`config.mk`:
```
export PLATFORM = asap7
export DESIGN_NAME = tlp_gen
export DESIGN_NICKNAME = d
export VERILOG_FILES = /design/src/rtl/tlp_pkg.sv /design/src/rtl/tlp_beat_fmt.sv /design/src/rtl/tlp_gen.sv
export SDC_FILE = /design/constraint.sdc
export NUM_CORES = 1
export LEC_CHECK = 0
export ABC_AREA = 1
export BUFFER_PORTS_ARGS = -buffer_cell BUFx4_ASAP7_75t_R
export CAP_MARGIN = 40
export CORE_UTILIZATION = 52
export CORNER = WC
export CTS_CLUSTER_DIAMETER = 40
export CTS_CLUSTER_SIZE = 8
export DETAILED_ROUTE_END_ITERATION = 12
export GPL_TIMING_DRIVEN = 1
export PLACE_DENSITY_LB_ADDON = 0.08
export SYNTH_ARGS = -nofsm -noshare
export SYNTH_HDL_FRONTEND = slang
export SYNTH_HIERARCHICAL = 1
export SYNTH_MINIMUM_KEEP_SIZE = 0
export SYNTH_SLANG_ARGS = --single-unit
export TNS_END_PERCENT = 30
```
`constraint.sdc`:
```
# times in ps, capacitances in fF
create_clock -name clk -period 2300 [get_ports clk]
set_input_delay 460 -clock clk [delete_from_list [all_inputs] [get_ports clk]]
set_output_delay 460 -clock clk [all_outputs]
set_load 10 [all_outputs]
```
`src/rtl/tlp_pkg.sv`:
```
// Shared definitions for the memory-write TLP generator: state encoding,
// header field positions and the 4DW MWr64 header builder.
package tlp_pkg;

   localparam logic [2:0] FMT_MWR64 = 3'b011;
   localparam logic [4:0] TYPE_MEM  = 5'b00000;

   localparam int HDR_W    = 128;
   localparam int FMT_LSB  = 125;
   localparam int TYPE_LSB = 120;
   localparam int LEN_LSB  = 96;
   localparam int TAG_LSB  = 72;
   localparam int LBE_LSB  = 68;
   localparam int FBE_LSB  = 64;
   localparam int ADDR_LSB = 0;

   typedef enum logic [1:0] {
      ST_IDLE,
      ST_SEND,
      ST_GAP,
      ST_DONE
   } tlp_state_e;

   function automatic logic [HDR_W-1:0] build_hdr(input logic [9:0]  len,
                                                  input logic [7:0]  tag,
                                                  input logic [63:0] addr);
      logic [HDR_W-1:0] h;
      h = '0;
      h[FMT_LSB  +: 3]  = FMT_MWR64;
      h[TYPE_LSB +: 5]  = TYPE_MEM;
      h[LEN_LSB  +: 10] = len;
      h[TAG_LSB  +: 8]  = tag;
      h[FBE_LSB  +: 4]  = 4'hF;
      // single-DW writes must carry a zero last-BE
      h[LBE_LSB  +: 4]  = (len > 10'd1) ? 4'hF : 4'h0;
      h[ADDR_LSB +: 64] = addr;
      return h;
   endfunction

endpackage

```
`src/rtl/tlp_beat_fmt.sv`:
```
// Combinational payload generator: fills one data beat with the
// {packet, DW index} pattern, zeroes unused DWs and reports EOP/empty.
module tlp_beat_fmt
   import tlp_pkg::*;
#(
   parameter int DW             = 32,
   parameter int TLP_DATA_WIDTH = 8*DW,
   parameter int LEN_W          = 7,
   parameter int BEAT_DW        = TLP_DATA_WIDTH/DW,
   parameter int EMPTY_W        = $clog2(BEAT_DW)
) (
   input  logic [15:0]               pkt_idx,
   input  logic [15:0]               beat_idx,
   input  logic [LEN_W-1:0]          len,
   output logic [TLP_DATA_WIDTH-1:0] data,
   output logic [EMPTY_W-1:0]        empty,
   output logic                      last
);

   always_comb begin
      logic [31:0] base;
      logic [31:0] g;
      logic [31:0] len32;
      logic [31:0] rem;
      len32 = 32'(len);
      base  = 32'(beat_idx) * 32'(BEAT_DW);
      g     = '0;
      data  = '0;
      for (int unsigned k = 0; k < BEAT_DW; k++) begin
         g = base + k;
         if (g < len32)
            data[DW*k +: DW] = DW'({pkt_idx, g[15:0]});
      end
      last  = (base + 32'(BEAT_DW)) >= len32;
      rem   = len32 % 32'(BEAT_DW);
      empty = (rem == 32'd0) ? '0 : EMPTY_W'(32'(BEAT_DW) - rem);
   end

endmodule

```
`src/rtl/tlp_gen.sv`:
```
// Burst source of 4DW memory-write TLPs on a valid/ready stream with
// programmable length, inter-packet gap and incrementing address.
module tlp_gen
   import tlp_pkg::*;
#(
   parameter int DW             = 32,
   parameter int HEADER_SIZE    = 4*DW,
   parameter int TLP_DATA_WIDTH = 8*DW,
   parameter int MAX_LEN_DW     = 64,
   parameter int LEN_W          = $clog2(MAX_LEN_DW+1),
   parameter int BEAT_DW        = TLP_DATA_WIDTH/DW
) (
   input  logic                        clk,
   input  logic                        rst_n,
   input  logic                        start,
   input  logic                        abort,
   input  logic [15:0]                 cfg_num_pkts,
   input  logic [LEN_W-1:0]            cfg_len_dw,
   input  logic [63:0]                 cfg_addr,
   input  logic [7:0]                  cfg_gap,
   output logic                        busy,
   output logic                        done,
   output logic [15:0]                 pkt_cnt,
   input  logic                        out_ready,
   output logic                        out_valid,
   output logic                        out_sop,
   output logic                        out_eop,
   output logic [HEADER_SIZE-1:0]      out_hdr,
   output logic [TLP_DATA_WIDTH-1:0]   out_data,
   output logic [$clog2(BEAT_DW)-1:0]  out_empty
);

   localparam int EMPTY_W = $clog2(BEAT_DW);
   localparam logic [LEN_W-1:0] MAX_LEN_L = LEN_W'(MAX_LEN_DW);

   tlp_state_e        state_q;
   logic [15:0]       num_q;
   logic [LEN_W-1:0]  len_q;
   logic [7:0]        gap_q;
   logic [7:0]        gap_cnt;
   logic [63:0]       addr_q;
   logic [15:0]       p_q;
   logic [15:0]       b_q;
   logic              abort_q;

   logic [LEN_W-1:0]  len_eff;
   logic              hs;
   logic              last_pkt;
   logic              abort_eff;
   logic [63:0]       stride;
   logic              ld;
   logic              adv;
   logic [15:0]       sel_p;
   logic [15:0]       sel_b;
   logic [63:0]       sel_addr;
   logic              sel_sop;

   logic [TLP_DATA_WIDTH-1:0] fmt_data;
   logic [EMPTY_W-1:0]        fmt_empty;
   logic                      fmt_last;

   always_comb begin
      len_eff = cfg_len_dw;
      if (cfg_len_dw == '0)
         len_eff = LEN_W'(1);
      else if (cfg_len_dw > MAX_LEN_L)
         len_eff = MAX_LEN_L;
   end

   assign hs        = out_valid & out_ready;
   assign last_pkt  = (p_q == num_q - 16'd1);
   assign abort_eff = abort_q | abort;
   assign stride    = 64'(len_q) << 2;

   // Pick the beat to load into the output stage this cycle; p_q/addr_q
   // always describe the packet whose beats are (or are next) presented.
   always_comb begin
      ld    = 1'b0;
      adv   = 1'b0;
      sel_b = b_q;
      case (state_q)
         ST_SEND: begin
            if (!out_valid) begin
               ld = 1'b1;
            end else if (hs) begin
               if (!out_eop) begin
                  ld    = 1'b1;
                  sel_b = b_q + 16'd1;
               end else if (!last_pkt && !abort_eff && gap_q == 8'd0) begin
                  ld    = 1'b1;
                  adv   = 1'b1;
                  sel_b = '0;
               end
            end
         end
         ST_GAP: begin
            if (!abort_eff && gap_cnt == 8'd1)
               ld = 1'b1;
         end
         default: ;
      endcase
      sel_p    = adv ? p_q + 16'd1 : p_q;
      sel_addr = adv ? addr_q + stride : addr_q;
      sel_sop  = (sel_b == 16'd0);
   end

   tlp_beat_fmt #(
      .DW             (DW),
      .TLP_DATA_WIDTH (TLP_DATA_WIDTH),
      .LEN_W          (LEN_W),
      .BEAT_DW        (BEAT_DW),
      .EMPTY_W        (EMPTY_W)
   ) u_fmt (
      .pkt_idx  (sel_p),
      .beat_idx (sel_b),
      .len      (len_q),
      .data     (fmt_data),
      .empty    (fmt_empty),
      .last     (fmt_last)
   );

   always_ff @(posedge clk) begin
      if (!rst_n) begin
         state_q   <= ST_IDLE;
         num_q     <= '0;
         len_q     <= '0;
         gap_q     <= '0;
         gap_cnt   <= '0;
         addr_q    <= '0;
         p_q       <= '0;
         b_q       <= '0;
         abort_q   <= 1'b0;
         busy      <= 1'b0;
         done      <= 1'b0;
         pkt_cnt   <= '0;
         out_valid <= 1'b0;
         out_sop   <= 1'b0;
         out_eop   <= 1'b0;
         out_hdr   <= '0;
         out_data  <= '0;
         out_empty <= '0;
      end else begin
         done <= 1'b0;
         if (busy && abort)
            abort_q <= 1'b1;

         if (ld) begin
            out_valid <= 1'b1;
            out_sop   <= sel_sop;
            out_eop   <= fmt_last;
            out_hdr   <= sel_sop ? HEADER_SIZE'(build_hdr(10'(len_q), sel_p[7:0], sel_addr)) : '0;
            out_data  <= fmt_data;
            out_empty <= fmt_last ? fmt_empty : '0;
            b_q       <= sel_b;
            if (adv) begin
               p_q    <= p_q + 16'd1;
               addr_q <= addr_q + stride;
            end
         end else if (hs) begin
            out_valid <= 1'b0;
            out_sop   <= 1'b0;
            out_eop   <= 1'b0;
            out_hdr   <= '0;
            out_data  <= '0;
            out_empty <= '0;
         end

         case (state_q)
            ST_IDLE: begin
               if (start) begin
                  pkt_cnt <= '0;
                  num_q   <= cfg_num_pkts;
                  len_q   <= len_eff;
                  gap_q   <= cfg_gap;
                  addr_q  <= {cfg_addr[63:2], 2'b00};
                  p_q     <= '0;
                  b_q     <= '0;
                  abort_q <= 1'b0;
                  if (cfg_num_pkts != 16'd0) begin
                     state_q <= ST_SEND;
                     busy    <= 1'b1;
                  end else begin
                     done <= 1'b1;
                  end
               end
            end
            ST_SEND: begin
               if (hs && out_eop) begin
                  pkt_cnt <= pkt_cnt + 16'd1;
                  if (last_pkt || abort_eff) begin
                     state_q <= ST_DONE;
                     busy    <= 1'b0;
                     done    <= 1'b1;
                  end else if (gap_q != 8'd0) begin
                     state_q <= ST_GAP;
                     gap_cnt <= gap_q;
                     p_q     <= p_q + 16'd1;
                     b_q     <= '0;
                     addr_q  <= addr_q + stride;
                  end
               end
            end
            ST_GAP: begin
               if (abort_eff) begin
                  state_q <= ST_DONE;
                  busy    <= 1'b0;
                  done    <= 1'b1;
               end else if (gap_cnt == 8'd1) begin
                  state_q <= ST_SEND;
               end else begin
                  gap_cnt <= gap_cnt - 8'd1;
               end
            end
            ST_DONE: begin
               state_q <= ST_IDLE;
               abort_q <= 1'b0;
            end
            default: state_q <= ST_IDLE;
         endcase
      end
   end

endmodule

```
After elaboration in Yosys (flattened, before gate mapping)
Index checks and enable logic that the tools add are counted.
{ "classes": {"n_addsub": 15, "n_lt_le_gt_ge": 11, "reduce_logical": 24, "eq_ne": 16, "n_mux": 91, "bitwise_logic": 2} }
{ "ops": {"columns": ["cell", "n"], "rows": [
  ["256-bit 2-to-1 mux", 2],
  ["64-bit 2-to-1 mux", 6],
  ["16-bit 2-to-1 mux", 18],
  ["128-bit 2-to-1 mux", 2],
  ["32-bit 2-to-1 mux", 8],
  ["32-bit by 7-bit < comparator with 1-bit output", 7],
  ["64-bit one-hot mux with 2 select lines", 1],
  ["127-bit 2-to-1 mux", 1],
  ["16-bit one-hot mux with 2 select lines", 3],
  ["19-bit by 3-bit adder with 20-bit output, second input constant", 4],
  ["64-bit by 9-bit adder with 64-bit output", 1],
  ["16-bit by 1-bit adder with 16-bit output, second input constant", 3],
  ["19-bit by 2-bit adder with 20-bit output, second input constant", 2],
  ["8-bit 2-to-1 mux", 5],
  ["32-bit by 7-bit >= comparator with 1-bit output", 1],
  ["32-bit zero test", 1],
  ["1-bit 2-to-1 mux", 25],
  ["19-bit by 1-bit adder with 20-bit output, second input constant", 1],
  ["19-bit by 4-bit adder with 20-bit output, second input constant", 1],
  ["19-bit by 7-bit < comparator with 1-bit output", 1],
  ["2-bit != test, second input constant", 9],
  ["16-bit == test", 1],
  ["16-bit zero test", 1],
  ["8-bit one-hot mux with 2 select lines", 1],
  ["32 further kinds", 54]
]} }
{ "totals": {"regBits": 546, "inputBits": 100, "out_inout_bits": 408, "word_cells": 177} }

Longest topological paths before layout
Gate-level depths: netlist (run 1).
{ "depth": {"word_depth": 16, "depth_mapped": 30} }

Hierarchy
Netlist (run 1), hierarchy kept.
{ "by_module_without_submodules": {"columns": ["module", "instances", "seq_area_each_um2", "area_per_inst_um2", "cells_per_inst"], "rows": [
  ["tlp_gen", 1, 144.050, 378.074, 3075],
  ["tlp_beat_fmt", 1, 0.000, 42.953, 438]
]} }

Least setup slack after synthesis (run 1)
OpenSTA, ideal clock, no wires.
{ "synth_path": {"path_kind": "input port to flip-flop", "startpoint": "input port abort", "endpoint": "register out_data[97]", "path_buffers": 5, "setup_time_ps": 28.1, "path_slack_ps": 1136.6, "path_stages": 20, "t_arrival_ps": 1135.3, "path_cell_list": "NOR2x1 -> INVx1 -> AOI21x1 -> NAND2x1 -> AOI21x1 -> BUFx6f -> OA21x2 -> INVx1 -> BUFx4f -> INVx2 -> NOR2x1 -> AO21x1 -> INVx1 -> OAI21x1 -> BUFx3 -> BUFx3 -> INVx1 -> BUFx2 -> AO22x1 -> AND2x2"} }
{ "synth_between": {"elab_chain_cells": 13, "elab_cells_between_ends": 21, "classes_between": "add/sub: 1; order compare: 1; mux: 13; bitwise: 1; reduce/logical: 5"} }
{ "synth_lines": {"columns": ["element", "line_no", "source"], "rows": [
  ["start: declaration", "tlp_gen.sv:16", "input logic abort,"],
  ["1-bit bitwise OR", "tlp_gen.sv:72", "assign abort_eff = abort_q | abort;"],
  ["1-bit zero test", "tlp_gen.sv:89", "end else if (!last_pkt && !abort_eff && gap_q == 8'd0) begin"],
  ["1-bit logical AND (2 in a row)", "tlp_gen.sv:89", null],
  ["16-bit 2-to-1 mux", "tlp_gen.sv:89", null],
  ["16-bit 2-to-1 mux", "tlp_gen.sv:86", "if (!out_eop) begin"],
  ["16-bit 2-to-1 mux", "tlp_gen.sv:85", "end else if (hs) begin"],
  ["16-bit 2-to-1 mux", "tlp_gen.sv:83", "if (!out_valid) begin"],
  ["16-bit 2-to-1 mux", "tlp_gen.sv:81", "case (state_q)"],
  ["net sel_b[0]", "tlp_gen.sv:54", "logic [15:0] sel_b;"],
  ["19-bit by 2-bit adder with 20-bit output", "tlp_beat_fmt.sv:30", "g = base + k;"],
  ["32-bit by 7-bit < comparator with 1-bit output", "tlp_beat_fmt.sv:31", "if (g < len32)"],
  ["32-bit 2-to-1 mux", "tlp_beat_fmt.sv:31", null],
  ["net fmt_data[97]", "tlp_gen.sv:58", "logic [TLP_DATA_WIDTH-1:0] fmt_data;"],
  ["256-bit 2-to-1 mux", "tlp_gen.sv:147", "if (ld) begin"],
  ["end signal: assignment", "tlp_gen.sv:152", "out_data <= fmt_data;"],
  ["end: declaration", "tlp_gen.sv:29", "output logic [TLP_DATA_WIDTH-1:0] out_data,"]
]} }
The timed path passes the listed nets, and every way through them passes these cells.
A chain may end at the register's enable or synchronous reset.

Worst setup path in the final report (run 1)
{ "layout_path": {"startpoint": "input port out_ready", "endpoint": "register out_data[63]"} }
{ "layout_between": {"elab_chain_cells": 8, "elab_cells_between_ends": 16, "classes_between": "add/sub: 1; order compare: 1; mux: 12; bitwise: 1; reduce/logical: 1"} }
{ "layout_lines": {"columns": ["element", "line_no", "source"], "rows": [
  ["start: declaration", "tlp_gen.sv:24", "input logic out_ready,"],
  ["1-bit AND", "tlp_gen.sv:70", "assign hs = out_valid & out_ready;"],
  ["16-bit 2-to-1 mux", "tlp_gen.sv:85", null],
  ["16-bit 2-to-1 mux", "tlp_gen.sv:83", null],
  ["16-bit 2-to-1 mux", "tlp_gen.sv:81", null],
  ["net sel_b[3]", "tlp_gen.sv:54", null],
  ["19-bit by 1-bit adder with 20-bit output", "tlp_beat_fmt.sv:30", null],
  ["32-bit by 7-bit < comparator with 1-bit output", "tlp_beat_fmt.sv:31", null],
  ["32-bit 2-to-1 mux", "tlp_beat_fmt.sv:31", null],
  ["net fmt_data[63]", "tlp_gen.sv:58", null],
  ["256-bit 2-to-1 mux", "tlp_gen.sv:147", null]
]} }
The timed path passes the listed nets, and every way through them passes these cells.

==> metrics.txt, run 1 <==
status finished, final reports clean; CP Max Fanout 22; FF+latch area 144 sq um; Pins Over Slew Limit 0; Max-cap violations 0; CTS sink count 494; Nets 3915; number of diodes 0; first-pass GRT wire length 15300 um; synth unique cells 39; core area 805 sq um; Slew headroom 0.0512; Yosys top cell by area DFFHQNx1; CP Launch Point out_ready; 1st-iter DRT viols 571; total CTS buffers 71; Final Power 866 uW; GRT Residual Overflow 0; internal reg-to-reg setup slack 1026 ps; Worst-path clk slew 15 ps; Die W 30.5 um; Clk Latency, worst-skew pair 143 ps; cell row count 105; CTS resizes 0; ANT nets after route 0; final instance area 479 sq um; top cells by instance count after synthesis INVx1, DFFHQNx1, AND2x2; crit path kind primary input to flop; number of port buffers 464; critical path arrival 1424 ps; Hold Vio Cnt, Final 0; CP max-delay cell NOR2x1; DPL Wire Length 7250 um; Initial Utilization 0.523; post-route DRC violation count 0; ys async rst share 0; CTS H-tree lvls 3; critical path, cell by cell BUFx4 -> INVx1 -> NOR2x1 -> AND3x1 -> INVx1 -> OR3x1 -> OAI21x1 -> INVx3 -> AOI22x1 -> AO21x1 -> NOR2x2 -> INVx2 -> NOR2x1 -> AND2x2 -> AO22x1 -> AND2x2; final wirelength 10300 um; drt pass-1 iters 5; post-synthesis cell count 3513; footprint of the multi-input gates 221 sq um; die height 30.5 um; GP Congestion 0.582; Fin Setup TNS 0 ps; slew at the pin with the worst max-slew slack 304 ps; Clk Tree Root Cell BUFx8; Fillers 4249; num ports 508; critical path launch point type primary input; RSZ-0062 raised after global routing false; top-count cell post-synth INVx1; FF+latch count, synth 494; sequential share of the synthesized area 0.342; Avg Cell Area, Syn 0.120 sq um; Post-Synthesis Cell Area 421 sq um; # setup viols final 0; CTS hold repair buffers 0; Static Leak 7.05 uW; Min-Delay Path Class flop to flop; Min Hold Slack 88.2 ps; Crit. End Element flop; placed cell areas 454 sq um; Layout area overhead 13.7%; VDD IR-drop max 0.765 mV; PwrDens 1810 nW/um^2; main flop type after synthesis DFFHQNx1; vias per cell 7.40; Total GRT Usage 0.130; yosys warns 33; CTS tree built; fin crit period 1303 ps; DIE AREA 927 sq um; vias in the first global route 27304; Setup Buffers After CTS 0; final core occ 0.595; clock skew 15.4 ps; worst r2r src num_q[1]; part of the cycle the worst path needs 0.566; layout cell share with drive strength beyond 1 0.325; Synth top area share 0.342; largest net degree at the start of global routing 174; beginning of the worst hold path num_q[15]; via count 30226; max frequency 768 MHz; wire length per cell 2.52 um; synth top area cells DFFHQNx1, AND2x2, AO22x1; Max Root-Sink Buffers 3; crit-path max cell delay 160 ps; Req. time, crit path 2421 ps
## layout by cell type, fill, tap and decap left out, types with 4 or more instances in the layout
master and count:
OAI22x1 5, NOR2x1 171, OA21x2 97, AOI21x1 175, NOR2x2 19, OR3x1 18, AND4x1 17, AND3x1 84
INVx1 564, INVx2 5, OAI21x1 58, AO21x1 146, BUFx4 463, BUFx2 15, DFFHQNx1 494, AOI22x1 7
TIELOx1 125, XOR2x2 74, AO22x1 267, BUFx8 9, XNOR2x2 11, BUFx6f 7, BUFx5 7, OR4x1 8
AND2x2 427, NAND2x1 224, NOR3x1 50, AO32x1 59, OR2x2 5, OA211x2 17, BUFx16f 64, AND5x1 8
NAND3x1 96, NAND2x2 4
## area by class of cell
| class | instances | area share |
|---|---|---|
| clock buffer | 73 | 0.0457 |
| clock inverter | 6 | 0.00365 |
| inverter | 573 | 0.0528 |
| multi-input combinational | 2051 | 0.462 |
| sequential | 494 | 0.301 |
| tap | 263 | 0.0160 |
| tie | 125 | 0.0114 |
| timing repair buffer | 498 | 0.107 |
## critical path, delay by kind of cell
| kind | cells | cell delay, ps |
|---|---|---|
| and+or+nand+nor | 7 | 473 |
| buffers and inverters | 5 | 297 |
| AOI/OAI and AO/OA | 4 | 182 |
## flip-flops by register name, summed over array words and instances, names as in the netlist, 3 cells and up
signal,flops
num_q,16
gap_q,8
out_empty,3
addr_q,62
pkt_cnt,16
b_q,16
p_q,16
out_hdr,79
len_q,7
out_data,256
gap_cnt,8
## kinds of logic after synthesis
logic type / Yosys count / share of synthesized area
compound gates: 832 / 0.227
xor+xnor: 86 / 0.0328
fa+ha+maj: 2 / 0.000796
buf+inv: 966 / 0.132
flops: 494 / 0.342
other cells: 2 / 0.000208
simple gates: 1131 / 0.265
## metal layers
metal / up-vias / global-route usage / routed length, um
M7: - / 0 / 0
M4: 399 / 0.0422 / 1130
M3: 1853 / 0.250 / 4680
M2: 16351 / 0.306 / 4020
M5: 4 / 0.0363 / 432
M6: 0 / 0.00107 / 9
M1: 11619 / - / -
## path summary, 6_finish.rpt
path | to | cells past startpoint
setup / recovery | out_data[63] | 16
hold / removal | num_q[15] | 1
setup reg to reg | out_data[63] | 21
hold reg to reg | num_q[15] | 1
## metrics by stage
stage | cells | setup WS (ps)
final | 4083 | 997
after global routing | 4083 | 971
after floorplan | 3636 | 1137
after global placement | 4001 | 851
after CTS | 4081 | 1005
after detailed placement | 4002 | 869
## where the power goes
part	total (uW)	switching [uW]	internal [uW]
combinational	354	233	115
clock	251	90.8	160
sequential	261	13.4	246
total	866	338	521
(Power assumes the default switching activity.)
==> run 2: changes to the inputs <==
==> constraint.sdc (replaced) <==
# times in ps, capacitances in fF
create_clock -name clk -period 1337 [get_ports clk]
set_input_delay 267.4 -clock clk [delete_from_list [all_inputs] [get_ports clk]]
set_output_delay 267.4 -clock clk [all_outputs]
set_load 10 [all_outputs]
==> run 2 against run 1 <==
Against the previous run:
- total power increased by 71%
- count of clock-buffer cells in the layout shrank 1
- largest cell class unchanged
- critical path type is now flop to flop
- critical path depth increased by 6
- clock skew shrank 0.094 ps
- clock power increased by 70%
- first-iteration DRC count rose by 5.1%
==> metrics.txt, run 2 (synthesis results as in run 1) <==
status finished, final reports clean; Final Power 1480 uW; ANT nets after route 0; vias per cell 7.40; drt pass-1 iters 4; post-route DRC violation count 0; GP Congestion 0.594; CTS tree built; CTS hold repair buffers 0; placed cell count 4016; Max-cap violations 0; Crit. End Element flop; CP max-delay cell DFFHQNx1; dpl ws 153 ps; Max Root-Sink Buffers 3; wire length per cell 2.52 um; final std cells w/o fill 4094; M4 Use GR 0.0465; routing usage on M2 0.304; die height 30.5 um; Layout area overhead 13.8%; Largest regs out_data (256), out_hdr (79), addr_q (62); Worst Hold Depth 1; Pins Over Slew Limit 0; Slew headroom 0.0902; Fin Setup TNS 0 ps; Min Hold Slack 85.6 ps; layout cell share with drive strength beyond 1 0.327; most frequent cells in the layout INVx1, DFFHQNx1, BUFx4; final wirelength 10300 um; RSZ-0062 raised after global routing false; first-pass GRT wire length 15400 um; CP Max Fanout 27; via count 30300; CTS H-tree lvls 3; Total GRT Usage 0.130; num ports 508; # setup viols final 0; 1st-iter DRT viols 600; DIE AREA 927 sq um; Top delay family on crit path compound AO/OA/AOI/OAI gates; most used routing layer M2; CTS resizes 0; worst r2r path cells 22; crit-path max cell delay 125 ps; GRT Residual Overflow 0; total CTS buffers 71; Crit path buffers/inverters 2; Static Leak 7.04 uW; fin crit period 1210 ps; DPL Wire Length 7380 um; Min-Delay Path Class flop to flop; most common cell after layout, fill and taps aside INVx1; PwrDens 3080 nW/um^2; beginning of the worst hold path num_q[15]; Reg with most FFs out_data; largest net degree at the start of global routing 132; Fillers 4292; critical path launch point type flop; vias in the first global route 27363; part of the cycle the worst path needs 0.905; M3 Use GR 0.253; number of diodes 0; Worst-path clk slew 15 ps; Clk Latency, worst-skew pair 142 ps; critical path, cell by cell NAND2x2 -> NOR2x2 -> NAND2x2 -> NOR2x1 -> NAND2x1 -> AND3x1 -> OAI21x1 -> NOR2x1 -> AOI21x1 -> NAND2x1 -> AOI21x1 -> OAI21x1 -> INVx4 -> AOI22x1 -> OAI21x1 -> NOR2x1 -> NAND2x2 -> OAI21x1 -> BUFx6f -> AOI21x1 -> AO22x1 -> AND2x2; internal reg-to-reg setup slack 127 ps; Nets 3927; Req. time, crit path 1461 ps; slew at the pin with the worst max-slew slack 291 ps; r2r endpoint out_data[70]; Setup Buffers After CTS 0; core area 805 sq um; critical path arrival 1334 ps; most used cell, CP OAI21x1; crit path kind flop to flop; Hold Path Sink num_q[15]; VDD IR-drop max 1.23 mV; Clk Tree Root Cell BUFx8; Final WS setup 127 ps; CTS sink count 494; number of port buffers 464; max frequency 826 MHz; cell row count 105; Hold Vio Cnt, Final 0; max reg flops 256; Die W 30.5 um; clock skew 15.3 ps; Initial Utilization 0.523; worst r2r src num_q[1]
run 2: power by group:
part | total, uW | internal (uW) | leakage, uW | switching [uW]
logic | 602 | 196 | 5.28 | 401
clock network | 427 | 271 | 0.494 | 155
registers | 448 | 423 | 1.27 | 23.0
run 2: per-stage QoR:
step                area [sq um]   util
floorplan                    426      -
global placement             455  0.566
detailed placement           455  0.566
CTS                          479  0.595
global route                 479  0.595
finish                       479  0.595
run 2: per-layer routing:
layer	wire, um	part of all wire
M2	3960	0.38
M3	4760	0.46
M4	1190	0.12
M5	388	0.038
M6	0	0
M7	0	0
run 2: layout make-up:
cell class	count	area [sq um]	share of cell area
inverters	573	25.3	0.0528
multi-input cells	2051	221	0.462
well taps	263	7.67	0.0160
clock inverters	6	1.98	0.00414
clock buffers	72	21.6	0.0450
tie cells	125	5.47	0.0114
repair buffers	510	51.6	0.108
flip-flops and latches	494	144	0.301
run 2: worst max-delay path by stage:
stage	cells after the start	to	slack, ps	start
floorplan	27	out_data[97]	328	num_q[2]
global placement	22	out_data[100]	168	num_q[1]
detailed placement	22	out_data[100]	153	num_q[1]
CTS	22	out_data[100]	138	num_q[1]
global route	23	out_data[100]	79	num_q[1]
finish	22	out_data[70]	127	num_q[1]
==> run 3: changes to the inputs <==
--- a/config.mk
+++ b/config.mk
@@ -11,10 +11,11 @@
 export CORE_UTILIZATION = 52
 export CORNER = WC
 export CTS_CLUSTER_DIAMETER = 40
-export CTS_CLUSTER_SIZE = 8
+export CTS_CLUSTER_SIZE = 30
 export DETAILED_ROUTE_END_ITERATION = 12
 export GPL_TIMING_DRIVEN = 1
-export PLACE_DENSITY_LB_ADDON = 0.08
+export PLACE_DENSITY = 0.85
+export RECOVER_POWER = 100
 export SYNTH_ARGS = -nofsm -noshare
 export SYNTH_HDL_FRONTEND = slang
 export SYNTH_HIERARCHICAL = 1
==> run 3 against run 2 <==
Against the previous run:
- the run now ends with max-slew violations unresolved
- global-route usage down 0.96 points
- cell count is 1.5% lower
- first-iteration DRC count rose by 31%
- die area unchanged
- setup slack lost 23 ps
- via count is 2.0% lower
- register-to-register slack worse by 23 ps
- utilization is 3.6 points lower
- critical path type unchanged
==> metrics.txt, run 3 (synthesis results as in run 1) <==
slew at the pin with the worst max-slew slack 572 ps; CTS sink count 494; final wirelength 9640 um; CTS tree built; status finished, violations left; cell row count 105; fin crit period 1233 ps; Setup Buffers After CTS 0; worst r2r src num_q[1]; core area 805 sq um; Pins Over Slew Limit 787; 1st-iter DRT viols 788; crit path kind flop to flop; Fin Setup TNS 0 ps; FF+latch area 144 sq um; GP Congestion 0.597; layout cell share with drive strength beyond 1 0.314; DIE AREA 927 sq um; Max-cap violations 0; Clk Latency, worst-skew pair 137 ps; Initial Utilization 0.523; Cell Int Power 679 uW; wire length per cell 2.39 um; placed cell areas 455 sq um; max frequency 811 MHz; vias per cell 7.37; Total GRT Usage 0.120; Final Power 1220 uW; Clk pwr share 0.157; post-route DRC violation count 0; Crit. End Element flop; Req. time, crit path 1446 ps; CP max-delay cell INVx2; Die W 30.5 um; sw power 531 uW; drt pass-1 iters 4; most common cell after layout, fill and taps aside INVx1; number of diodes 0; CTS H-tree lvls 1; Clk Tree Root Cell BUFx8; critical path arrival 1342 ps; Nets 3870; crit-path max cell delay 180 ps; ANT nets after route 0; footprint of the multi-input gates 221 sq um; Hold Vio Cnt, Final 0; Largest regs out_data (256), out_hdr (79), addr_q (62); Fillers 4234; # setup viols final 0; CTS hold repair buffers 0; die height 30.5 um; final std cells w/o fill 4032; Comb pwr share 0.479; final instance area 450 sq um; number of port buffers 464; DPL Wire Length 7080 um; total CTS buffers 20; critical path, cell by cell NAND2x1 -> NOR2x1 -> NAND2x2 -> INVx1 -> NAND2x1 -> NOR2x1 -> NAND2x1 -> OA21x2 -> NOR2x1 -> AOI21x1 -> NAND2x1 -> AOI21x1 -> BUFx2 -> NOR2x1 -> INVx2 -> BUFx6f -> AO22x1 -> AND2x2; first-pass GRT wire length 14400 um; via count 29705; VDD IR-drop max 1.24 mV; failing checks max-slew violations; CP Max Fanout 81; beginning of the worst hold path num_q[15]; clock skew 15.3 ps; Static Leak 6.01 uW; num ports 508; max reg flops 256; largest net degree at the start of global routing 146; vias in the first global route 26204; part of the cycle the worst path needs 0.922; Worst-path clk slew 28 ps; PwrDens 2700 nW/um^2; most frequent cells in the layout INVx1, DFFHQNx1, AND2x2; Slew headroom -0.788; Reg with most FFs out_data; critical path launch point type flop; GRT Residual Overflow 0; CTS resizes 0; Layout area overhead 6.95%; Flop pwr share 0.364; Max Root-Sink Buffers 3; placed cell count 4010; RSZ-0062 raised after global routing false; Min Hold Slack 84.4 ps; Min-Delay Path Class flop to flop; Sw Share 0.437; CP Launch Point num_q[1]
## run 3: cell count changes in the layout (fill, tap and decap cells not counted), moves of 3 or more
cell / delta
BUFx6f: +3
BUFx5: -5
BUFx2: +369
BUFx16f: -44
CKINVDCx11: -3
INVx1: +4
BUFx3: -5
BUFx4: -367
BUFx8: -6
## run 3: layout make-up
type / instances / area share
tap: 263 / 0.0170
sequential: 494 / 0.320
clock inverter: 1 / 0.000486
inverter: 573 / 0.0559
timing repair buffer: 504 / 0.0894
multi-input combinational: 2051 / 0.491
clock buffer: 21 / 0.0140
tie: 125 / 0.0121
## run 3: routing by layer
metal | share of wire | global-route usage | up-vias | routed length, um
M1 | - | - | 11523 | -
M6 | 0.00031 | 0 | 0 | 3
M4 | 0.13 | 0.0344 | 318 | 1260
M3 | 0.47 | 0.239 | 1992 | 4520
M7 | 0 | 0 | - | 0
M5 | 0.028 | 0.0211 | 6 | 270
M2 | 0.37 | 0.292 | 15866 | 3600
## run 3: worst max-delay path: cells and delay by family (launching register included)
| family | cells | cell delay [ps] |
|---|---|---|
| buf+inv | 4 | 391 |
| compound gates | 4 | 201 |
| simple gates | 10 | 423 |
| flops | 1 | 124 |
## run 3: power by group through the flow
stage	combinational (uW)	clock, uW	sequential (uW)
CTS	599	192	443
finish	583	191	442
global placement	592	0	455
floorplan	537	0	452
detailed placement	598	0	456
global route	606	201	444
## run 3: path summary, 6_finish.rpt
path         slack, ps  cells past startpoint      endpoint
min reg2reg         84                      1     num_q[15]
max reg2reg        104                     18  out_data[21]
min                 84                      1     num_q[15]
max                104                     18  out_data[21]
## run 3: stage by stage
stage / utilization / setup slack [ps]
2_1_floorplan: - / 328
3_3_place_gp: 0.565 / 184
3_5_place_dp: 0.565 / 170
4_1_cts: 0.574 / 160
5_1_grt: 0.559 / 51.6
6_report: 0.559 / 104
